[config.mk]
export PLATFORM = asap7
export DESIGN_NAME = mac_operand_feeder
export DESIGN_NICKNAME = d
export VERILOG_FILES = /design/src/rtl/mac_operand_feeder.sv
export SDC_FILE = /design/constraint.sdc
export NUM_CORES = 1
export LEC_CHECK = 0
export BUFFER_PORTS_ARGS = -buffer_cell BUFx2_ASAP7_75t_R
export CORE_ASPECT_RATIO = 1.75
export CORE_MARGIN = 1.2
export CORE_UTILIZATION = 55
export CORNER = BC
export CTS_CLUSTER_DIAMETER = 8
export DETAILED_ROUTE_END_ITERATION = 8
export MAX_ROUTING_LAYER = M5
export PLACE_DENSITY_LB_ADDON = 0.3
export SETUP_SLACK_MARGIN = 5.0
export SYNTH_ARGS = -nofsm -noshare
export SYNTH_HDL_FRONTEND = slang
export SYNTH_SLANG_ARGS = --single-unit
[constraint.sdc]
# times in ps, capacitances in fF
create_clock -name clk -period 470 [get_ports clk]
set_input_delay 94 -clock clk [delete_from_list [all_inputs] [get_ports clk]]
set_output_delay 94 -clock clk [all_outputs]
set_load 5 [all_outputs]
[src/rtl/mac_operand_feeder.sv]
// Operand-pair FIFO plus launch FSM that streams a counted burst of pairs into a MAC and returns its result.
// Optional FEEDER_FLUSH_EN adds a flush input that empties the FIFO while IDLE or WAIT.
module mac_operand_feeder #(
  parameter int DEPTH = 32
) (
  input  logic               clk,
  input  logic               reset_n,
  input  logic               in_valid,
  output logic               in_ready,
  input  logic signed [7:0]  in_a,
  input  logic signed [7:0]  in_b,
  input  logic               go,
  input  logic [4:0]         len,
  output logic               busy,
  output logic               err,
  output logic               mac_start,
  output logic [4:0]         mac_count,
  output logic signed [7:0]  mac_opA,
  output logic signed [7:0]  mac_opB,
  input  logic               mac_finish,
  input  logic signed [15:0] mac_out,
  output logic [15:0]        result,
  output logic               result_valid,
  input  logic               result_ready,
`ifdef FEEDER_FLUSH_EN
  input  logic               flush,
`endif
  output logic [5:0]         level
);

  localparam int AW = $clog2(DEPTH);
  localparam int LW = AW + 1;

  typedef enum logic [2:0] {IDLE, WAIT, START, STREAM, DRAIN, HOLD} state_t;

  state_t          state_reg, state_next;
  logic [AW-1:0]   wr_ptr_reg, rd_ptr_reg, rd_addr;
  logic [LW-1:0]   level_reg;
  logic [4:0]      len_reg, cnt_reg;
  logic [15:0]     mem [DEPTH];
  logic [15:0]     head_reg;
  logic [15:0]     result_reg;
  logic            result_valid_reg, err_reg;
  logic            push, pop, flush_now, launch_ok;

`ifdef FEEDER_FLUSH_EN
  assign flush_now = flush && (state_reg == IDLE || state_reg == WAIT);
`else
  assign flush_now = 1'b0;
`endif

  assign in_ready     = level_reg < LW'(DEPTH);
  assign push         = in_valid && in_ready && !flush_now;
  assign launch_ok    = (state_reg == IDLE) && go && (len != 5'd0);
  assign busy         = state_reg != IDLE;
  assign err          = err_reg;
  assign result       = result_reg;
  assign result_valid = result_valid_reg;
  assign level        = level_reg[5:0];

  always_ff @(posedge clk or negedge reset_n) begin
    if (!reset_n) state_reg <= IDLE;
    else          state_reg <= state_next;
  end

  always_comb begin
    state_next = state_reg;
    pop        = 1'b0;
    mac_start  = 1'b0;
    mac_count  = 5'd0;
    mac_opA    = '0;
    mac_opB    = '0;
    case (state_reg)
      IDLE:   if (launch_ok) state_next = (level_reg >= LW'(len)) ? START : WAIT;
      WAIT:   if (level_reg >= LW'(len_reg)) state_next = START;
      START: begin
        mac_start  = 1'b1;
        mac_count  = len_reg;
        state_next = STREAM;
      end
      STREAM: begin
        pop     = 1'b1;
        mac_opA = head_reg[15:8];
        mac_opB = head_reg[7:0];
        if (cnt_reg == 5'd1) state_next = DRAIN;
      end
      DRAIN:  if (mac_finish) state_next = HOLD;
      HOLD:   if (result_ready) state_next = IDLE;
      default: state_next = IDLE;
    endcase
    if (flush_now) state_next = IDLE;
  end

  always_ff @(posedge clk or negedge reset_n) begin
    if (!reset_n) begin
      wr_ptr_reg       <= '0;
      rd_ptr_reg       <= '0;
      level_reg        <= '0;
      len_reg          <= '0;
      cnt_reg          <= '0;
      err_reg          <= 1'b0;
      result_reg       <= '0;
      result_valid_reg <= 1'b0;
    end else begin
      err_reg <= (state_reg == IDLE) && go && (len == 5'd0);
      if (launch_ok) len_reg <= len;
      if (state_reg == START) cnt_reg <= len_reg;
      else if (pop)           cnt_reg <= cnt_reg - 5'd1;

      if (flush_now) begin
        wr_ptr_reg <= '0;
        rd_ptr_reg <= '0;
        level_reg  <= '0;
      end else begin
        if (push) wr_ptr_reg <= wr_ptr_reg + AW'(1);
        if (pop)  rd_ptr_reg <= rd_ptr_reg + AW'(1);
        case ({push, pop})
          2'b10:   level_reg <= level_reg + LW'(1);
          2'b01:   level_reg <= level_reg - LW'(1);
          default: level_reg <= level_reg;
        endcase
      end

      if (state_reg == DRAIN && mac_finish) begin
        result_reg       <= mac_out;
        result_valid_reg <= 1'b1;
      end else if (state_reg == HOLD && result_ready) begin
        result_valid_reg <= 1'b0;
      end
    end
  end

  // Head is prefetched: read in START for the first pop, then one ahead while streaming.
  // Every entry a burst reads was written before START, so no read-during-write hazard exists.
  assign rd_addr = pop ? rd_ptr_reg + AW'(1) : rd_ptr_reg;

  always_ff @(posedge clk) begin
    if (push) mem[wr_ptr_reg] <= {in_a, in_b};
    head_reg <= mem[rd_addr];
  end

endmodule

[asap7_excerpts/config.mk]
# Excerpt of asap7/config.mk
# The design's config.mk overrides what is set with ?=.
export DONT_USE_CELLS          = *x1p*_ASAP7* *xp*_ASAP7*
export DONT_USE_CELLS          += SDF* ICG*
export MIN_ROUTING_LAYER       ?= M2
export MIN_CLK_ROUTING_LAYER   ?= M4
export MAX_ROUTING_LAYER       ?= M7
[asap7_excerpts/tech.lef]
# Excerpt of asap7/lef/asap7_tech_1x_201209.lef
LAYER M1
  TYPE ROUTING ;
  DIRECTION VERTICAL ;
  PITCH 0.036 ;
  WIDTH 0.018 ;
END M1
LAYER M2
  TYPE ROUTING ;
  DIRECTION HORIZONTAL ;
  WIDTH 0.018 ;
  PITCH 0.045 0.036 ;
END M2
LAYER M3
  TYPE ROUTING ;
  DIRECTION VERTICAL ;
  PITCH 0.036 ;
  WIDTH 0.018 ;
END M3
LAYER M4
  TYPE ROUTING ;
  DIRECTION HORIZONTAL ;
  PITCH 0.048 ;
  WIDTH 0.024 ;
END M4
LAYER M5
  TYPE ROUTING ;
  DIRECTION VERTICAL ;
  PITCH 0.048 ;
  WIDTH 0.024 ;
END M5
LAYER M6
  TYPE ROUTING ;
  DIRECTION HORIZONTAL ;
  PITCH 0.064 ;
  WIDTH 0.032 ;
END M6
LAYER M7
  TYPE ROUTING ;
  DIRECTION VERTICAL ;
  PITCH 0.064 ;
  WIDTH 0.032 ;
  TYPE ROUTING ;
  DIRECTION VERTICAL ;
END M7
# Excerpt of asap7/lef/asap7sc7p5t_28_R_1x_220121a.lef
SITE asap7sc7p5t
  CLASS CORE ;
  SIZE 0.054 BY 0.270 ;
END asap7sc7p5t
[asap7_excerpts/setRC.tcl]
# Excerpt of asap7/setRC.tcl
# Resistance in kohm and capacitance in fF, per um of wire. Final timing uses extracted values instead.
set_layer_rc -layer M2 -resistance 4.62311E-02 -capacitance 1.84542E-01
set_layer_rc -layer M3 -resistance 3.63251E-02 -capacitance 1.53955E-01
set_layer_rc -layer M4 -resistance 2.03083E-02 -capacitance 1.89434E-01
set_layer_rc -layer M5 -resistance 1.93005E-02 -capacitance 1.71593E-01
set_layer_rc -layer M6 -resistance 1.18619E-02 -capacitance 1.76146E-01
set_layer_rc -layer M7 -resistance 1.25311E-02 -capacitance 1.47030E-01
set_wire_rc -signal -resistance 3.23151E-02 -capacitance 1.73323E-01
set_wire_rc -clock -resistance 5.13971E-02 -capacitance 1.44549E-01
[asap7_excerpts/cells.lib]
/* Parts of the Liberty data used for synthesis and timing (excerpt, values as in the source).
   Cells: for some kinds of gate, the type with the most instances after synthesis of the first run.
   Some cells of the worst setup path after layout of the first run are included. Delay tables are
   given for some arcs of that path, cut to the rows and columns near its slews and loads. All files
   have the units and conditions of the first. Everything else is left out. */
/* asap7/lib/NLDM/asap7sc7p5t_AO_RVT_FF_nldm_211120.lib.gz */
library (asap7sc7p5t_AO_RVT_FF_nldm_211120) {
  delay_model : table_lookup;
  capacitive_load_unit (1,ff);
  leakage_power_unit : "1pW";
  time_unit : "1ps";
  voltage_unit : "1V";
  nom_temperature : 0;
  nom_voltage : 0.77;
  operating_conditions (PVT_0P77V_0C) {
    process : 1;
    temperature : 0;
    voltage : 0.77;
  }
  cell (AO21x1_ASAP7_75t_R) {
    area : 0.08748;
    leakage_power () {
      value : 82.0151;
    }
    pin (Y) {
      direction : output;
      function : "(A1 * A2) + (B)";
    }
    pin (A1) {
      direction : input;
      capacitance : 0.620008;
    }
    pin (A2) {
      direction : input;
      capacitance : 0.634173;
    }
    pin (B) {
      direction : input;
      capacitance : 0.634463;
    }
  }
}
/* asap7/lib/NLDM/asap7sc7p5t_INVBUF_RVT_FF_nldm_220122.lib.gz */
library (asap7sc7p5t_INVBUF_RVT_FF_nldm_211120) {
  lu_table_template (delay_template_7x7_x1) {
    variable_1 : input_net_transition;
    variable_2 : total_output_net_capacitance;
  }
  cell (BUFx2_ASAP7_75t_R) {
    area : 0.0729;
    leakage_power () {
      value : 86.9786;
    }
    pin (Y) {
      direction : output;
      function : "A";
      timing () {
        related_pin : "A";
        timing_sense : positive_unate;
        timing_type : combinational;
        cell_fall (delay_template_7x7_x1) {
          index_1 ("20, 40, 80");
          index_2 ("2.88, 5.76");
          values ( \
            "20.3794, 24.1683", \
            "25.2633, 29.1814", \
            "32.0679, 36.0939" \
          );
        }
      }
    }
    pin (A) {
      direction : input;
      capacitance : 0.577042;
    }
  }
  cell (INVx2_ASAP7_75t_R) {
    area : 0.05832;
    pin (Y) {
      direction : output;
      function : "!A";
      timing () {
        related_pin : "A";
        timing_sense : negative_unate;
        timing_type : combinational;
        cell_rise (delay_template_7x7_x1) {
          index_1 ("10, 20, 40, 80");
          index_2 ("5.76, 11.52");
          values ( \
            "12.3304, 19.9639", \
            "15.8389, 23.4689", \
            "21.1601, 30.3434", \
            "28.4331, 40.8575" \
          );
        }
      }
    }
    pin (A) {
      direction : input;
      capacitance : 1.32045;
    }
  }
}
/* asap7/lib/NLDM/asap7sc7p5t_OA_RVT_FF_nldm_211120.lib.gz */
library (asap7sc7p5t_OA_RVT_FF_nldm_211120) {
  cell (OA21x2_ASAP7_75t_R) {
    area : 0.10206;
    leakage_power () {
      value : 118.393;
    }
    pin (Y) {
      direction : output;
      function : "(A1 * B) + (A2 * B)";
    }
    pin (A1) {
      direction : input;
      capacitance : 0.618357;
    }
    pin (A2) {
      direction : input;
      capacitance : 0.64849;
    }
    pin (B) {
      direction : input;
      capacitance : 0.636321;
    }
  }
}
/* asap7/lib/NLDM/asap7sc7p5t_SIMPLE_RVT_FF_nldm_211120.lib.gz */
library (asap7sc7p5t_SIMPLE_RVT_FF_nldm_250407) {
  lu_table_template (delay_template_7x7) {
    variable_1 : input_net_transition;
    variable_2 : total_output_net_capacitance;
  }
  cell (NOR2x1_ASAP7_75t_R) {
    area : 0.08748;
    cell_leakage_power : 45.8729;
    leakage_power () {
      value : 45.8729;
    }
    pin (Y) {
      direction : output;
      function : "(!A * !B)";
      timing () {
        related_pin : "B";
        timing_sense : negative_unate;
        timing_type : combinational;
        cell_fall (delay_template_7x7) {
          index_1 ("160, 320");
          index_2 ("1.44, 2.88");
          values ( \
            "24.149, 33.5791", \
            "31.4111, 43.8414" \
          );
        }
      }
    }
    pin (A) {
      direction : input;
      capacitance : 1.08944;
    }
    pin (B) {
      direction : input;
      capacitance : 1.10419;
    }
  }
  cell (OR3x1_ASAP7_75t_R) {
    area : 0.08748;
    pin (Y) {
      direction : output;
      function : "(A) + (B) + (C)";
      timing () {
        related_pin : "A";
        timing_sense : positive_unate;
        timing_type : combinational;
        cell_rise (delay_template_7x7) {
          index_1 ("10, 20, 40, 80");
          index_2 ("23.04, 46.08");
          values ( \
            "70.2436, 130.524", \
            "72.2847, 132.55", \
            "74.7701, 135.051", \
            "77.722, 137.987" \
          );
        }
      }
    }
    pin (A) {
      direction : input;
      capacitance : 0.653695;
    }
    pin (B) {
      direction : input;
      capacitance : 0.613187;
    }
    pin (C) {
      direction : input;
      capacitance : 0.646268;
    }
  }
}
/* asap7/lib/NLDM/asap7sc7p5t_SEQ_RVT_FF_nldm_220123.lib */
library (asap7sc7p5t_SEQ_RVT_FF_nldm_220123) {
  lu_table_template (delay_template_7x7) {
    variable_1 : input_net_transition;
    variable_2 : total_output_net_capacitance;
  }
  cell (DFFASRHQNx1_ASAP7_75t_R) {
    area : 0.37908;
    pin (QN) {
      direction : output;
      function : "IQN";
      timing () {
        related_pin : "CLK";
        timing_sense : non_unate;
        timing_type : rising_edge;
        cell_fall (delay_template_7x7) {
          index_1 ("5, 10, 20");
          index_2 ("0.72, 1.44, 2.88");
          values ( \
            "36.5224, 40.4407, 46.7566", \
            "38.0546, 41.9779, 48.2945", \
            "40.8568, 44.7739, 51.0991" \
          );
        }
      }
    }
    pin (CLK) {
      direction : input;
      capacitance : 0.503152;
    }
    pin (D) {
      direction : input;
      capacitance : 0.623429;
    }
    pin (RESETN) {
      direction : input;
      capacitance : 0.802909;
    }
    pin (SETN) {
      direction : input;
      capacitance : 1.16446;
    }
    ff (IQN,IQNN) {
      clear : "!SETN";
      clocked_on : "CLK";
      next_state : "!D";
      preset : "!RESETN";
    }
  }
  cell (DFFHQNx1_ASAP7_75t_R) {
    area : 0.2916;
    leakage_power () {
      value : 150.698;
    }
    pin (QN) {
      direction : output;
      function : "IQN";
    }
    pin (CLK) {
      direction : input;
      capacitance : 0.52201;
    }
    pin (D) {
      direction : input;
      capacitance : 0.62135;
    }
    ff (IQN,IQNN) {
      clocked_on : "CLK";
      next_state : "!D";
    }
  }
}
Yosys cells after proc, flatten, opt, wreduce, memory -nomap -nowiden
Memories as Yosys holds them, arrays and structs flattened. A register that Yosys moved wholly into a read port is not among the register bits. Cells that the tools add are included.

Add/sub/neg operators: 5. Order comparisons: 3. Equality and inequality tests: 13. Multiplexer cells: 20. Reductions and logical operators: 14.

Operator list (number): 2-to-1 mux 5 bit (4); case mux 3 bit (6 select lines) (1); 2-to-1 mux 8 bit (2); 2-to-1 mux 3 bit (5); >= comparator 6 x 5 -> 1 bit (2); case mux 6 bit (2 select lines) (1); adder 5 x 1 -> 5 bit (second input constant) (2); inequality test 2 bit (second input constant) (5); adder 6 x 1 -> 6 bit (second input constant) (1); equality test 3 x 2 -> 1 bit (second input constant) (2); equality test 3 bit (second input constant) (2); logical AND 1 bit (6); < comparator 6 bit (second input constant) (1); 2-to-1 mux 1 bit (6); nonzero test 2 bit (3); subtractor 6 x 1 -> 6 bit (second input constant) (1); equality test 5 x 1 -> 1 bit (second input constant) (1); logical NOT 5 bit (1); AND reduction 5 bit (1); nonzero test 5 bit (1); subtractor 5 x 1 -> 5 bit (second input constant) (1); equality test 3 x 1 -> 1 bit (second input constant) (1); logical NOT 3 bit (1); nonzero test 3 bit (1); 3 further kinds (3).

Flip-flop bits (word level): 47. Memory bits (writable): 512. Bits of input ports: 43. Output and inout port bits: 48. Logic and storage cells: 65. Memories kept: 1.

Memory list: mem (words 32, width 16, rd ports 1, clocked after Yosys merged registers in 1, write ports 1, line 40) `logic [15:0] mem [DEPTH];`.

Depth between registers and ports, before layout
Gate-level depths: netlist of the first run.

Depth in word-level cells: 5. Mapped depth: 11. Depth with buffers taken out: 8.

Worst setup path after synthesis of the first run
No wires, ideal clock.

Kind: flip-flop to flip-flop. From: register state_reg[1]. To: register head_reg[12] (read register of mem). Setup time: 12.8 ps. Arrival time: 255.0 ps. Required time: 457.2 ps. Setup slack: 202.2 ps. Stages on the path, launching flop included: 12. Buffers on the path: 3. Clock period less this slack: 267.8 ps. Path through: DFFASRHQNx1 BUFx6f OR2x6 OR4x1 BUFx3 XNOR2x2 INVx4 NAND2x1 BUFx3 AO21x1 AND4x1 AOI221x1.

Word-level cells in the longest chain between the ends: 3.

Ends and longest elaborated chain: start: declaration (line 36) `state_t state_reg, state_next;`; start signal: assignment (line 63) `else state_reg <= state_next;`; equality test 3 x 2 -> 1 bit (line 73) `case (state_reg)`; 2-to-1 mux 1 bit (line 73); 2-to-1 mux 5 bit; end: declaration (line 41) `logic [15:0] head_reg;`.

No other way between the ends. A chain may end at the register's enable or synchronous reset.

Final worst setup path of the first run
From: register state_reg[2]. To: output port mac_opA[5].

Word-level cells in the longest chain between the ends: 2.

Ends and longest elaborated chain: equality test 3 x 2 -> 1 bit (line 73); 2-to-1 mux 8 bit (line 73); end: declaration (line 18) `output logic signed [7:0] mac_opA,`.

No other way between the ends.

Use of the excerpt's cells after synthesis of the first run
Instances and area: AO21x1 (number 604, total area 52.838 um^2); NOR2x1 (number 537, total area 46.977 um^2); DFFHQNx1 (number 528, total area 153.965 um^2); BUFx2 (number 259, total area 18.881 um^2); OA21x2 (number 229, total area 23.372 um^2); DFFASRHQNx1 (number 47, total area 17.817 um^2); OR3x1 (number 13, total area 1.137 um^2); INVx2 (number 2, total area 0.117 um^2); types not in the excerpt (33) (number 570, total area 70.567 um^2); total (number 2789, total area 385.670 um^2).

Slew, load and delay along the final worst setup path of the first run
Extracted parasitics: loads include the wires, and delays are computed at the effective capacitance, not at the whole load.

Kind: flip-flop to output port. Clock arrival at the launching flip-flop: 75.9 ps.

Arc by arc: DFFASRHQNx1 (timing arc CLK->QN, edges rise->fall, wire delay to the input 0.0 ps, slew at the input 15.5 ps, fanout 1, load capacitance 0.84 fF, cell delay 40.2 ps); BUFx3 (timing arc A->Y, edges fall->fall, wire delay to the input 0.1 ps, slew at the input 14.9 ps, fanout 17, load capacitance 14.42 fF, cell delay 25.1 ps); INVx2 (timing arc A->Y, edges fall->rise, wire delay to the input 3.4 ps, slew at the input 31.0 ps, fanout 8, load capacitance 6.35 fF, cell delay 19.4 ps); OR3x1 (timing arc A->Y, edges rise->rise, wire delay to the input 0.6 ps, slew at the input 26.1 ps, fanout 18, load capacitance 27.08 fF, cell delay 73.9 ps); NOR2x1 (timing arc B->Y, edges rise->fall, wire delay to the input 17.3 ps, slew at the input 184.6 ps, fanout 1, load capacitance 2.27 fF, cell delay 30.8 ps); BUFx2 (timing arc A->Y, edges fall->fall, wire delay to the input 0.4 ps, slew at the input 41.5 ps, fanout 1, load capacitance 5.19 fF, cell delay 28.4 ps).

Arrival time: 315.9 ps. Required time: 376.0 ps. Setup slack: 60.1 ps.

==> reports/metrics.json, run 1 <==
{
  "run_status": {
    "run_status": "complete, no violations"
  },
  "global_routing": {
    "pin_count_of_the_biggest_net_entering_global_routing": 60,
    "grt_pass1_vias": 23690,
    "globalRoute.totalOverflow": 0,
    "global_router_s_overall_resource_usage_pct": 16.0,
    "first_pass_grt_wire_length_um": 13300
  },
  "route": {
    "route.detailed.vias_per_inst": 8.55,
    "detailedRoute.firstPassIterationCount": 4,
    "postRouteAntennaNets": 0,
    "routedWlPerCell_um": 2.95,
    "m4RoutedLength_um": 812,
    "vias": 25769,
    "dr.first_iter.drc_count": 637,
    "m2Wirelength_um": 3040,
    "routed_wl_um": 8900,
    "routed-wl-m3_um": 4850,
    "top_signal_layer_used": "M5",
    "drt_drc_violations_left": 0
  },
  "sta": {
    "finalSetupTns_ps": 0,
    "post-route-period-util_pct": 87.2,
    "fin_hold_ws_ps": 28.4,
    "final_max_slew_viol_count": 0,
    "worst_clock_skew_ps": 10.7,
    "period_minus_slack_ps": 410,
    "worst-slew-pin-transition_ps": 199,
    "timing.max_slew.rel_slack_pct": 37.8,
    "rsz_0062_raised_after_global_routing": "false",
    "maxClockFrequency_mhz": 2440,
    "final-hold-violation-count": 0,
    "finalSetupViolCount": 0
  },
  "clocking": {
    "clockBufferDepth": 3,
    "tritoncts_clock_tree": "done",
    "cts_inserted_buffers": 27,
    "root_buffer": "BUFx8_ASAP7_75t_R",
    "insertion_delay_to_the_later_sink_of_the_worst_skew_pair_ps": 81,
    "cts_sinks": 575,
    "cts_htree_levels": 1,
    "postCtsResizedCells": 0,
    "post_cts.repair.setup_buffers": 0,
    "path_clk_slew_ps": 17,
    "ctsHoldBuffers": 0
  },
  "layout": {
    "diode_insertion_count_for_antenna_repair": 0,
    "area_of_the_multi_input_gates_um2": 192,
    "area_delta_synth_final_pct": 3.64,
    "num-fill-cells": 3332,
    "area.sequential_um2": 172,
    "largest_reg_flops": 512,
    "finish.net_count": 2783,
    "utilization_pct": 57.6,
    "drive_above_1_share_pct": 27.4,
    "stdcell_area_um2": 400
  },
  "synthesis": {
    "ys_seq_elements": 575,
    "postSynth.topFlopCell": "DFFHQNx1_ASAP7_75t_R",
    "post_synth_inst_count": 2789,
    "synthArstFlopShare_pct": 8.17,
    "synth_area_leaders": "DFFHQNx1_ASAP7_75t_R (40%), AO21x1_ASAP7_75t_R (14%), NOR2x1_ASAP7_75t_R (12%), OA22x2_ASAP7_75t_R (7.8%), OA21x2_ASAP7_75t_R (6.1%)",
    "synth_area_per_cell_um2": 0.138,
    "synth-warning-count": 1,
    "synthDominantAreaCellType": "DFFHQNx1_ASAP7_75t_R",
    "netlist_area_um2": 386,
    "synth-seq-area-share_pct": 44.5,
    "ys_types": 41,
    "post-synth-top-area-fraction_pct": 39.9
  },
  "floorplan": {
    "cell_row_count": 129,
    "core_um2": 694,
    "ioPinCount": 91,
    "die_height_um": 37.4,
    "design.die.area_um2": 839,
    "fp.dieW_um": 22.4,
    "starting_density_of_the_core_pct": 55.6
  },
  "power_and_ir_drop": {
    "fin_total_pwr_uw": 7210,
    "p_leak_uw": 0.240,
    "power_density_relative_to_cell_area_nw_per_um2": 18000,
    "vdd_ir_max_uv": 8440
  },
  "placed_design": {
    "place_area_um2": 387,
    "port_buffers": 90,
    "routabilityCongestion": 0.648,
    "hpwlAfterDp_um": 5750
  },
  "worst_setup_path": {
    "timing.critical_path.fanout_max": 18,
    "crit_path_start_kind": "flip-flop",
    "r2r-end": "head_reg[15]$_DFF_P_",
    "critPathArrivalTime_ps": 316,
    "critical_path.endpoint_type": "output pin",
    "rrSetupSlack_ps": 103,
    "worst_r2r_path_depth": 8,
    "cp_data_required_time_ps": 376,
    "regToRegStartpoint": "state_reg[1]$_DFFE_PN0P_",
    "path_class": "flip-flop to output pin"
  },
  "worst_hold_path": {
    "min_delay_path_depth": 2,
    "hold_path_class": "input pin to flip-flop",
    "worstHoldEndpoint": "result[9]$_DFFE_PN0P_",
    "worst_hold_startpoint": "mac_out[9]"
  },
  "run": {
    "cap_violations": 0
  }
}
worst max-delay path, cell delays in order (launching register included):
cell                     delay [ps]
DFFASRHQNx1_ASAP7_75t_R          40
BUFx3_ASAP7_75t_R                25
INVx2_ASAP7_75t_R                19
OR3x1_ASAP7_75t_R                74
NOR2x1_ASAP7_75t_R               31
BUFx2_ASAP7_75t_R                28
cells in the final DEF (no fill, tap or decap), types with 2 or more instances in the layout:
master / synthesis / routed
AND2x2_ASAP7_75t_R: 17 / 17
AND3x1_ASAP7_75t_R: 53 / 53
AND4x1_ASAP7_75t_R: 41 / 41
AND5x1_ASAP7_75t_R: 3 / 3
AO211x2_ASAP7_75t_R: 2 / 2
AO21x1_ASAP7_75t_R: 604 / 604
AO32x1_ASAP7_75t_R: 4 / 4
AOI211x1_ASAP7_75t_R: 3 / 3
AOI21x1_ASAP7_75t_R: 6 / 6
AOI221x1_ASAP7_75t_R: 13 / 13
BUFx16f_ASAP7_75t_R: 0 / 24
BUFx2_ASAP7_75t_R: 259 / 92
BUFx24_ASAP7_75t_R: 0 / 4
BUFx3_ASAP7_75t_R: 3 / 39
BUFx4f_ASAP7_75t_R: 0 / 5
BUFx6f_ASAP7_75t_R: 2 / 10
BUFx8_ASAP7_75t_R: 0 / 4
DFFASRHQNx1_ASAP7_75t_R: 47 / 47
DFFHQNx1_ASAP7_75t_R: 528 / 528
INVx1_ASAP7_75t_R: 46 / 46
INVx2_ASAP7_75t_R: 2 / 2
INVx3_ASAP7_75t_R: 0 / 4
MAJx2_ASAP7_75t_R: 2 / 2
NAND2x1_ASAP7_75t_R: 44 / 44
NOR2x1_ASAP7_75t_R: 537 / 537
OA211x2_ASAP7_75t_R: 35 / 35
OA21x2_ASAP7_75t_R: 229 / 229
OA222x2_ASAP7_75t_R: 49 / 49
OA22x2_ASAP7_75t_R: 207 / 207
OAI22x1_ASAP7_75t_R: 2 / 2
OR2x2_ASAP7_75t_R: 2 / 2
OR2x6_ASAP7_75t_R: 2 / 2
OR3x1_ASAP7_75t_R: 13 / 12
OR4x1_ASAP7_75t_R: 6 / 5
OR5x1_ASAP7_75t_R: 2 / 2
TIEHIx1_ASAP7_75t_R: 1 / 47
XNOR2x2_ASAP7_75t_R: 14 / 14
XOR2x2_ASAP7_75t_R: 3 / 3
final cells by class:
class | count | share of cell area (%)
multi-input combinational | 1900 | 48.1
tie | 47 | 0.514
tap | 258 | 1.88
clock buffer | 40 | 2.78
sequential | 575 | 43.0
clock inverter | 7 | 0.343
timing repair buffer | 139 | 2.86
inverter | 49 | 0.554
power breakdown:
group | leakage (uW) | switching [uW] | internal (uW)
Sequential | 0.0713 | 154 | 2090
Combinational | 0.157 | 1600 | 2030
Clock | 0.0116 | 654 | 680
Total | 0.240 | 2400 | 4800
Yosys cell counts (3+ instances only):
cell type and number:
AND2x2_ASAP7_75t_R 17, AND3x1_ASAP7_75t_R 53, AND4x1_ASAP7_75t_R 41, AND5x1_ASAP7_75t_R 3
AO21x1_ASAP7_75t_R 604, AO32x1_ASAP7_75t_R 4, AOI211x1_ASAP7_75t_R 3, AOI21x1_ASAP7_75t_R 6
AOI221x1_ASAP7_75t_R 13, BUFx2_ASAP7_75t_R 259, BUFx3_ASAP7_75t_R 3, DFFASRHQNx1_ASAP7_75t_R 47
DFFHQNx1_ASAP7_75t_R 528, INVx1_ASAP7_75t_R 46, NAND2x1_ASAP7_75t_R 44, NOR2x1_ASAP7_75t_R 537
OA211x2_ASAP7_75t_R 35, OA21x2_ASAP7_75t_R 229, OA222x2_ASAP7_75t_R 49, OA22x2_ASAP7_75t_R 207
OR3x1_ASAP7_75t_R 13, OR4x1_ASAP7_75t_R 6, XNOR2x2_ASAP7_75t_R 14, XOR2x2_ASAP7_75t_R 3
layer usage:
metal / global-route usage (%) / vias up
M7: - / -
M3: 28.8 / 1558
M4: 1.59 / 122
M6: - / 0
M5: 2.19 / 0
M1: - / 9693
M2: 26.4 / 14396
stage by stage:
stage          std cells  setup WS [ps]
2_1_floorplan       2835            202
3_3_place_gp        2968            114
3_5_place_dp        2968            109
4_1_cts             3015           58.8
5_1_grt             3015           50.4
6_report            3015           60.1
logic make-up (layout without fill, tap and decap cells):
kind of cell / Yosys count / count (layout) / synth area share [%]
compound gates: 1159 / 1159 / 32.4
simple gates: 721 / 721 / 16.6
other cells: 1 / 47 / 0.0113
xor+xnor: 17 / 17 / 0.707
fa+ha+maj: 3 / 3 / 0.121
flops: 575 / 575 / 44.5
buf+inv: 313 / 235 / 5.61
worst max-delay path by stage:
stage                                   from                    to  slack, ps  depth (start not counted)
global placement    state_reg[1]$_DFFE_PN0P_   head_reg[4]$_DFF_P_        114                          8
floorplan           state_reg[1]$_DFFE_PN0P_  head_reg[12]$_DFF_P_        202                         11
CTS                 state_reg[2]$_DFFE_PN0P_            mac_opA[5]         59                          5
detailed placement  state_reg[1]$_DFFE_PN0P_  head_reg[13]$_DFF_P_        109                          8
global route        state_reg[2]$_DFFE_PN0P_            mac_opA[5]         50                          5
finish              state_reg[2]$_DFFE_PN0P_            mac_opA[5]         60                          5
Power figures use the tool's default switching activity.
==> inputs of run 2 (changes only) <==
--- a/config.mk
+++ b/config.mk
@@ -8,7 +8,7 @@
 export BUFFER_PORTS_ARGS = -buffer_cell BUFx2_ASAP7_75t_R
 export CORE_ASPECT_RATIO = 1.75
 export CORE_MARGIN = 1.2
-export CORE_UTILIZATION = 55
+export CORE_UTILIZATION = 60
 export CORNER = BC
 export CTS_CLUSTER_DIAMETER = 8
 export DETAILED_ROUTE_END_ITERATION = 8
==> run 2 against run 1 <==
  * Die area decreased by 7.6%
  * Clock power decreased by 4%
  * Design area decreased by 0.18%
  * Flip-flop and latch count unchanged
  * Combinational power about the same
  * Worst setup slack improved by 30 ps
  * Via count increased by 0.94%
  * Total power decreased by 0.45%
  * Hold slack improved by 0.78 ps
  * Critical path depth unchanged
  * Clock-buffer cell count decreased by 8
  * Cell count decreased by 0.20%
  * Largest cell class unchanged
  * Highest routed layer unchanged
==> reports/metrics.json, run 2 (synthesis gave the netlist of run 1 again) <==
{
  "global_routing": {
    "pin_count_of_the_biggest_net_entering_global_routing": {"value": 57, "change": "-5.0%"},
    "grt_pass1_vias": {"value": 23791, "change": "+0.43%"},
    "globalRoute.totalOverflow": {"value": 0, "change": "unchanged"},
    "first_pass_grt_wire_length": {"value": 13300, "unit": "um", "change": "-0.44%"},
    "global_router_s_overall_resource_usage": {"value": 17.4, "unit": "%", "change": "+1.4 points"}
  },
  "route": {
    "drt_drc_violations_left": {"value": 0, "change": "unchanged"},
    "dr.first_iter.drc_count": {"value": 601, "change": "-5.7%"},
    "route.detailed.vias_per_inst": {"value": 8.64, "change": "+1.1%"},
    "vias": {"value": 26012, "change": "+0.94%"},
    "routed_wl": {"value": 8900, "unit": "um", "change": "about the same"},
    "routedWlPerCell": {"value": 2.96, "unit": "um", "change": "+0.28%"},
    "postRouteAntennaNets": {"value": 0, "change": "unchanged"},
    "detailedRoute.firstPassIterationCount": {"value": 4, "change": "unchanged"}
  },
  "worst_setup_path": {
    "crit_path_start_kind": "flip-flop",
    "path_cells": "BUFx3, INVx2, OR3x1, NOR2x1, BUFx2",
    "crit_start": "state_reg[2]$_DFFE_PN0P_",
    "path_class": "flip-flop to output pin",
    "critPathArrivalTime": {"value": 286, "unit": "ps", "change": "-30 ps"},
    "worst_path_max_delay_cell": "OR3x1_ASAP7_75t_R",
    "cp_data_required_time": {"value": 376, "unit": "ps", "change": "about the same"},
    "slowest_delay": {"value": 71, "unit": "ps", "change": "-3 ps"},
    "timing.critical_path.fanout_max": {"value": 18, "change": "unchanged"},
    "critical_path.endpoint_type": "output pin",
    "regToRegStartpoint": "state_reg[1]$_DFFE_PN0P_"
  },
  "clocking": {
    "post_cts.repair.setup_buffers": {"value": 0, "change": "unchanged"},
    "cts_sinks": {"value": 575, "change": "unchanged"},
    "cts_htree_levels": {"value": 1, "change": "unchanged"},
    "root_buffer": "BUFx8_ASAP7_75t_R",
    "insertion_delay_to_the_later_sink_of_the_worst_skew_pair": {"value": 77, "unit": "ps", "change": "-4 ps"},
    "ctsHoldBuffers": {"value": 0, "change": "unchanged"},
    "path_clk_slew": {"value": 16, "unit": "ps", "change": "about the same"},
    "cts_inserted_buffers": {"value": 26, "change": "-3.7%"},
    "clockBufferDepth": {"value": 3, "change": "unchanged"},
    "tritoncts_clock_tree": "done",
    "postCtsResizedCells": {"value": 0, "change": "unchanged"}
  },
  "floorplan": {
    "starting_density_of_the_core": {"value": 60.8, "unit": "%", "change": "+5.2 points"},
    "die_height": {"value": 35.9, "unit": "um", "change": "-4.0%"},
    "design.die.area": {"value": 775, "unit": "um2", "change": "-7.6%"},
    "core": {"value": 635, "unit": "um2", "change": "-8.5%"},
    "fp.dieW": {"value": 21.6, "unit": "um", "change": "-3.8%"},
    "ioPinCount": {"value": 91, "change": "unchanged"},
    "cell_row_count": {"value": 123, "change": "-4.7%"}
  },
  "sta": {
    "worst_clock_skew": {"value": 8.54, "unit": "ps", "change": "-2.16 ps"},
    "post-route-period-util": {"value": 80.9, "unit": "%", "change": "-6.3 points"},
    "worst-slew-pin-transition": {"value": 230, "unit": "ps", "change": "+31.3 ps"},
    "final-hold-violation-count": {"value": 0, "change": "unchanged"},
    "final_max_slew_viol_count": {"value": 0, "change": "unchanged"},
    "finalSetupViolCount": {"value": 0, "change": "unchanged"},
    "rsz_0062_raised_after_global_routing": "false",
    "finalSetupTns": {"value": 0, "unit": "ps", "change": "unchanged"},
    "maxClockFrequency": {"value": 2630, "unit": "MHz", "change": "+7.8%"},
    "timing.max_slew.rel_slack": {"value": 28.1, "unit": "%", "change": "-9.8 points"},
    "period_minus_slack": {"value": 380, "unit": "ps", "change": "-29.6 ps"}
  },
  "run_status": {
    "run_status": "complete, no violations"
  },
  "layout": {
    "diode_insertion_count_for_antenna_repair": {"value": 0, "change": "unchanged"},
    "finish.net_count": {"value": 2787, "change": "+0.14%"},
    "num-fill-cells": {"value": 3098, "change": "-7.0%"},
    "area_delta_synth_final_pct": 3.45,
    "area.sequential": {"value": 172, "unit": "um2", "change": "unchanged"},
    "drive_above_1_share": {"value": 27.5, "unit": "%", "change": "+0.16 points"},
    "area_of_the_multi_input_gates": {"value": 192, "unit": "um2", "change": "unchanged"},
    "finalNonFillerCells": {"value": 3009, "change": "-0.20%"},
    "largest_reg_flops": {"value": 512, "change": "unchanged"},
    "final_common_cell": "AO21x1_ASAP7_75t_R",
    "most_frequent_cells_in_the_layout": "AO21x1_ASAP7_75t_R (604), NOR2x1_ASAP7_75t_R (537), DFFHQNx1_ASAP7_75t_R (528)"
  },
  "placed_design": {
    "port_buffers": {"value": 90, "change": "unchanged"},
    "placed_cells": {"value": 2961, "change": "-0.24%"},
    "hpwlAfterDp": {"value": 5750, "unit": "um", "change": "about the same"},
    "routabilityCongestion": {"value": 0.661, "change": "+2.0%"}
  },
  "worst_hold_path": {
    "worst_hold_startpoint": "mac_out[4]",
    "hold_path_class": "input pin to flip-flop"
  },
  "power_and_ir_drop": {
    "vdd_ir_max": {"value": 9310, "unit": "uV", "change": "+10%"},
    "power_density_relative_to_cell_area": {"value": 18000, "unit": "nW/um2", "change": "-0.27%"},
    "p_leak": {"value": 0.240, "unit": "uW", "change": "about the same"}
  },
  "run": {
    "cap_violations": {"value": 0, "change": "unchanged"}
  }
}
## run 2: per-layer routing
layer  global-route usage [%]  vias up  routed length, um
M1                          -     9703                  -
M2                       28.2    14406               2900
M3                       31.6     1788               4900
M4                       1.92      115                918
M5                       2.26        0                192
M6                          -        0                  0
M7                          -        -                  0
## run 2: power by group
group          total, uW  internal [uW]  switching (uW)
registers           2250           2090             160
clock network       1280            617             665
logic               3640           2040            1600
## run 2: worst max-delay path, delay by kind of cell (launching register included)
family,cells,cell delay (ps)
simple gates,2,90
buf+inv,3,66
flops,1,40
## run 2: worst paths after layout
kind                                               end  slack (ps)  depth (start not counted)
min in group asynchronous       len_reg[0]$_DFFE_PN0P_          47                          1
worst max-delay path                        mac_opB[7]          90                          5
worst min-delay path             result[4]$_DFFE_PN0P_          29                          2
worst max register to register     head_reg[0]$_DFF_P_          90                          8
max in group asynchronous       result[13]$_DFFE_PN0P_         374                          1
worst min register to register     mem[5][3]$_DFFE_PP_          46                          2
## run 2: area by class of cell
cell class	count	share of cell area, %
sequential	575	43.1
tap	246	1.80
inverter	49	0.555
tie	47	0.515
clock inverter	16	0.442
clock buffer	32	2.44
timing repair buffer	144	3.02
multi-input combinational	1900	48.2
## run 2: through the flow
step	hold slack, ps	power, uW	setup WS, ps	utilization, %	cell area [um2]
after global routing	24.8	7320	77.9	62.8	399
after floorplan	43.8	5450	202	-	388
final	29.2	7180	89.7	62.8	399
after global placement	44.8	5890	109	61.0	387
after CTS	24.4	7140	87.1	62.8	399
after detailed placement	45.0	5920	102	61.0	387
==> inputs of run 3 (changes only) <==
==> constraint.sdc (replaced) <==
# times in ps, capacitances in fF
create_clock -name clk -period 360 [get_ports clk]
set_input_delay 72 -clock clk [delete_from_list [all_inputs] [get_ports clk]]
set_output_delay 72 -clock clk [all_outputs]
set_load 5 [all_outputs]
==> run 3 against run 2 <==
  * Clock skew grew 6.8 ps
  * Global-route usage grew 0.32 points
  * Routed wire length is 1.9% higher
  * Non-clock buffer count rose by 47
  * Die area unchanged
  * Total power rose by 31%
  * Core utilization up 0.71 points
  * Sequential power up 31%
  * Critical path depth unchanged
  * Sequential share of layout area down 0.48 points
  * Critical endpoint is now mac_count[3]
  * Largest power group unchanged
==> reports/metrics.json, run 3 (synthesis gave the netlist of run 1 again) <==
{
  "floorplan": {
    "cell_row_count": {"value": 123, "change": "unchanged"},
    "design.die.area": {"value": 775, "unit": "um2", "change": "unchanged"},
    "die_height": {"value": 35.9, "unit": "um", "change": "unchanged"},
    "core": {"value": 635, "unit": "um2", "change": "unchanged"},
    "fp.dieW": {"value": 21.6, "unit": "um", "change": "unchanged"},
    "ioPinCount": {"value": 91, "change": "unchanged"},
    "starting_density_of_the_core": {"value": 60.8, "unit": "%", "change": "unchanged"}
  },
  "placed_design": {
    "routabilityCongestion": {"value": 0.665, "change": "+0.60%"},
    "hpwlAfterDp": {"value": 6100, "unit": "um", "change": "+6.1%"},
    "port_buffers": {"value": 90, "change": "unchanged"}
  },
  "route": {
    "route.detailed.vias_per_inst": {"value": 8.59, "change": "-0.69%"},
    "m4RoutedLength": {"value": 885, "unit": "um", "change": "-3.6%"},
    "dr.first_iter.drc_count": {"value": 676, "change": "+12%"},
    "routedWlPerCell": {"value": 2.97, "unit": "um", "change": "+0.34%"},
    "vias": {"value": 26245, "change": "+0.90%"},
    "postRouteAntennaNets": {"value": 0, "change": "unchanged"},
    "drt_drc_violations_left": {"value": 0, "change": "unchanged"},
    "routed_wl": {"value": 9080, "unit": "um", "change": "+1.9%"},
    "detailedRoute.firstPassIterationCount": {"value": 4, "change": "unchanged"},
    "routed-wl-m3": {"value": 5010, "unit": "um", "change": "+2.2%"},
    "m2Wirelength": {"value": 3010, "unit": "um", "change": "+4.0%"}
  },
  "power_and_ir_drop": {
    "switching_power": {"value": 3220, "unit": "uW", "change": "+32%"},
    "combinationalPowerShare": {"value": 51.0, "unit": "%", "change": "+0.2 points"},
    "share_seq_of_total_power": {"value": 31.2, "unit": "%", "change": "-0.2 points"},
    "fin_total_pwr": {"value": 9430, "unit": "uW", "change": "+31%"},
    "vdd_ir_max": {"value": 10000, "unit": "uV", "change": "+7.4%"},
    "p_leak": {"value": 0.245, "unit": "uW", "change": "+2.0%"},
    "p_clk_share": {"value": 17.8, "unit": "%", "change": "about the same"},
    "power_density_relative_to_cell_area": {"value": 23400, "unit": "nW/um2", "change": "+30%"},
    "intPower": {"value": 6220, "unit": "uW", "change": "+31%"},
    "swShare": {"value": 34.1, "unit": "%", "change": "+0.27 points"}
  },
  "global_routing": {
    "globalRoute.totalOverflow": {"value": 0, "change": "unchanged"},
    "global_router_s_overall_resource_usage": {"value": 17.7, "unit": "%", "change": "+0.32 points"},
    "pin_count_of_the_biggest_net_entering_global_routing": {"value": 53, "change": "-7.0%"},
    "grt_pass1_vias": {"value": 23816, "change": "+0.11%"},
    "first_pass_grt_wire_length": {"value": 13600, "unit": "um", "change": "+2.2%"}
  },
  "worst_setup_path": {
    "crit_start": "state_reg[0]$_DFFE_PN0P_",
    "r2r-end": "head_reg[2]$_DFF_P_",
    "cp_data_required_time": {"value": 288, "unit": "ps", "change": "-88 ps"},
    "critical_path.endpoint_type": "output pin",
    "timing.critical_path.fanout_max": {"value": 18, "change": "unchanged"},
    "path_class": "flip-flop to output pin",
    "rrSetupSlack": {"value": 22, "unit": "ps", "change": "-68 ps"},
    "worst_r2r_path_depth": {"value": 8, "change": "unchanged"},
    "crit_path_start_kind": "flip-flop",
    "critPathArrivalTime": {"value": 270, "unit": "ps", "change": "-17 ps"},
    "regToRegStartpoint": "state_reg[1]$_DFFE_PN0P_"
  },
  "layout": {
    "largest_reg_flops": {"value": 512, "change": "unchanged"},
    "diode_insertion_count_for_antenna_repair": {"value": 0, "change": "unchanged"},
    "drive_above_1_share": {"value": 28.8, "unit": "%", "change": "+1.3 points"},
    "area_delta_synth_final_pct": 4.62,
    "area_of_the_multi_input_gates": {"value": 192, "unit": "um2", "change": "about the same"},
    "num-fill-cells": {"value": 3049, "change": "-1.6%"},
    "area.sequential": {"value": 172, "unit": "um2", "change": "unchanged"},
    "most_frequent_cells_in_the_layout": "AO21x1_ASAP7_75t_R (604), NOR2x1_ASAP7_75t_R (537), DFFHQNx1_ASAP7_75t_R (528)",
    "final_common_cell": "AO21x1_ASAP7_75t_R",
    "finish.net_count": {"value": 2835, "change": "+1.7%"}
  },
  "clocking": {
    "clockBufferDepth": {"value": 3, "change": "unchanged"},
    "path_clk_slew": {"value": 18, "unit": "ps", "change": "+2 ps"},
    "tritoncts_clock_tree": "done",
    "root_buffer": "BUFx8_ASAP7_75t_R",
    "post_cts.repair.setup_buffers": {"value": 0, "change": "unchanged"},
    "cts_htree_levels": {"value": 1, "change": "unchanged"},
    "insertion_delay_to_the_later_sink_of_the_worst_skew_pair": {"value": 82, "unit": "ps", "change": "+5 ps"},
    "cts_inserted_buffers": {"value": 27, "change": "+3.8%"},
    "cts_sinks": {"value": 575, "change": "unchanged"}
  },
  "sta": {
    "maxClockFrequency_mhz": 2930,
    "rsz_0062_raised_after_global_routing": "false",
    "fin_hold_ws": {"value": 4.50, "unit": "ps", "change": "-24.7 ps"},
    "final-hold-violation-count": {"value": 0, "change": "unchanged"},
    "post-route-period-util_pct": 94.9,
    "timing.max_slew.rel_slack": {"value": 41.8, "unit": "%", "change": "+14 points"},
    "finalSetupTns": {"value": 0, "unit": "ps", "change": "unchanged"},
    "final_max_slew_viol_count": {"value": 0, "change": "unchanged"},
    "period_minus_slack_ps": 342,
    "finalSetupViolCount": {"value": 0, "change": "unchanged"},
    "worst_clock_skew": {"value": 15.4, "unit": "ps", "change": "+6.82 ps"},
    "worst-slew-pin-transition": {"value": 186, "unit": "ps", "change": "-43.9 ps"}
  },
  "worst_hold_path": {
    "worstHoldEndpoint": "err$_DFF_PN0_",
    "min_delay_path_depth": {"value": 2, "change": "unchanged"},
    "hold_path_class": "input pin to flip-flop",
    "worst_hold_startpoint": "go"
  },
  "run_status": {
    "run_status": "complete, no violations"
  },
  "run": {
    "cap_violations": {"value": 0, "change": "unchanged"}
  }
}
## run 3: changes by cell type in the layout (fill, tap and decap cells not counted), moves of 2 or more
| cell | change |
|---|---|
| BUFx6f_ASAP7_75t_R | +6 |
| BUFx4f_ASAP7_75t_R | +2 |
| INVx8_ASAP7_75t_R | +2 |
| BUFx8_ASAP7_75t_R | +2 |
| BUFx3_ASAP7_75t_R | +28 |
| BUFx2_ASAP7_75t_R | +15 |
| INVx5_ASAP7_75t_R | -4 |
## run 3: power by group through the flow
stage	Combinational, uW	Clock [uW]	Sequential [uW]
after floorplan	4170	0	2950
after global placement	4720	0	3030
after detailed placement	4740	0	3030
after CTS	4750	1670	2940
after global routing	4920	1730	2950
final	4810	1680	2940
## run 3: final cells by class
class / count / share of cell area [%]
tie: 47 / 0.510
multi-input combinational: 1900 / 47.6
inverter: 49 / 0.549
clock inverter: 11 / 0.387
tap: 246 / 1.78
sequential: 575 / 42.6
clock buffer: 38 / 2.51
timing repair buffer: 191 / 4.04
## run 3: critical path, cell delays in order, from the launching register on
cell                     delay, ps
DFFASRHQNx1_ASAP7_75t_R         51
BUFx3_ASAP7_75t_R               30
INVx1_ASAP7_75t_R               27
OR3x1_ASAP7_75t_R               44
NOR2x1_ASAP7_75t_R              12
BUFx2_ASAP7_75t_R               21
## run 3: worst max-delay path by stage
stage | to | slack, ps | depth (start not counted)
after floorplan | head_reg[12]$_DFF_P_ | 92 | 11
after global routing | mac_count[1] | 9 | 5
after global placement | head_reg[10]$_DFF_P_ | 51 | 8
after CTS | mac_count[3] | 16 | 5
after detailed placement | head_reg[11]$_DFF_P_ | 47 | 7
final | mac_count[3] | 18 | 5
## run 3: per-stage QoR
step | area, um2 | cells | utilization, % | worst slack (ps)
final | 403 | 3057 | 63.6 | 18.4
after global routing | 403 | 3057 | 63.6 | 9.36
after CTS | 403 | 3057 | 63.6 | 15.8
after detailed placement | 391 | 2995 | 61.6 | 46.8
after global placement | 391 | 2995 | 61.6 | 51.3
after floorplan | 388 | 2835 | - | 92.2
## run 3: what timing repair did
action                                 4_1_cts  5_1_grt
gates resized for setup                      1        0
endpoints found under the hold margin       13        0
hold buffers                                13        0
setup endpoints to repair                   16        0
## run 3: layer usage
metal  global-route usage [%]  part of all wire [%]  up-vias
M7                          -                     0        -
M6                          -                     0        0
M5                       1.88                   1.9        0
M4                       1.81                   9.7      152
M3                       32.1                    55     1742
M2                       29.3                    33    14552
M1                          -                     -     9799
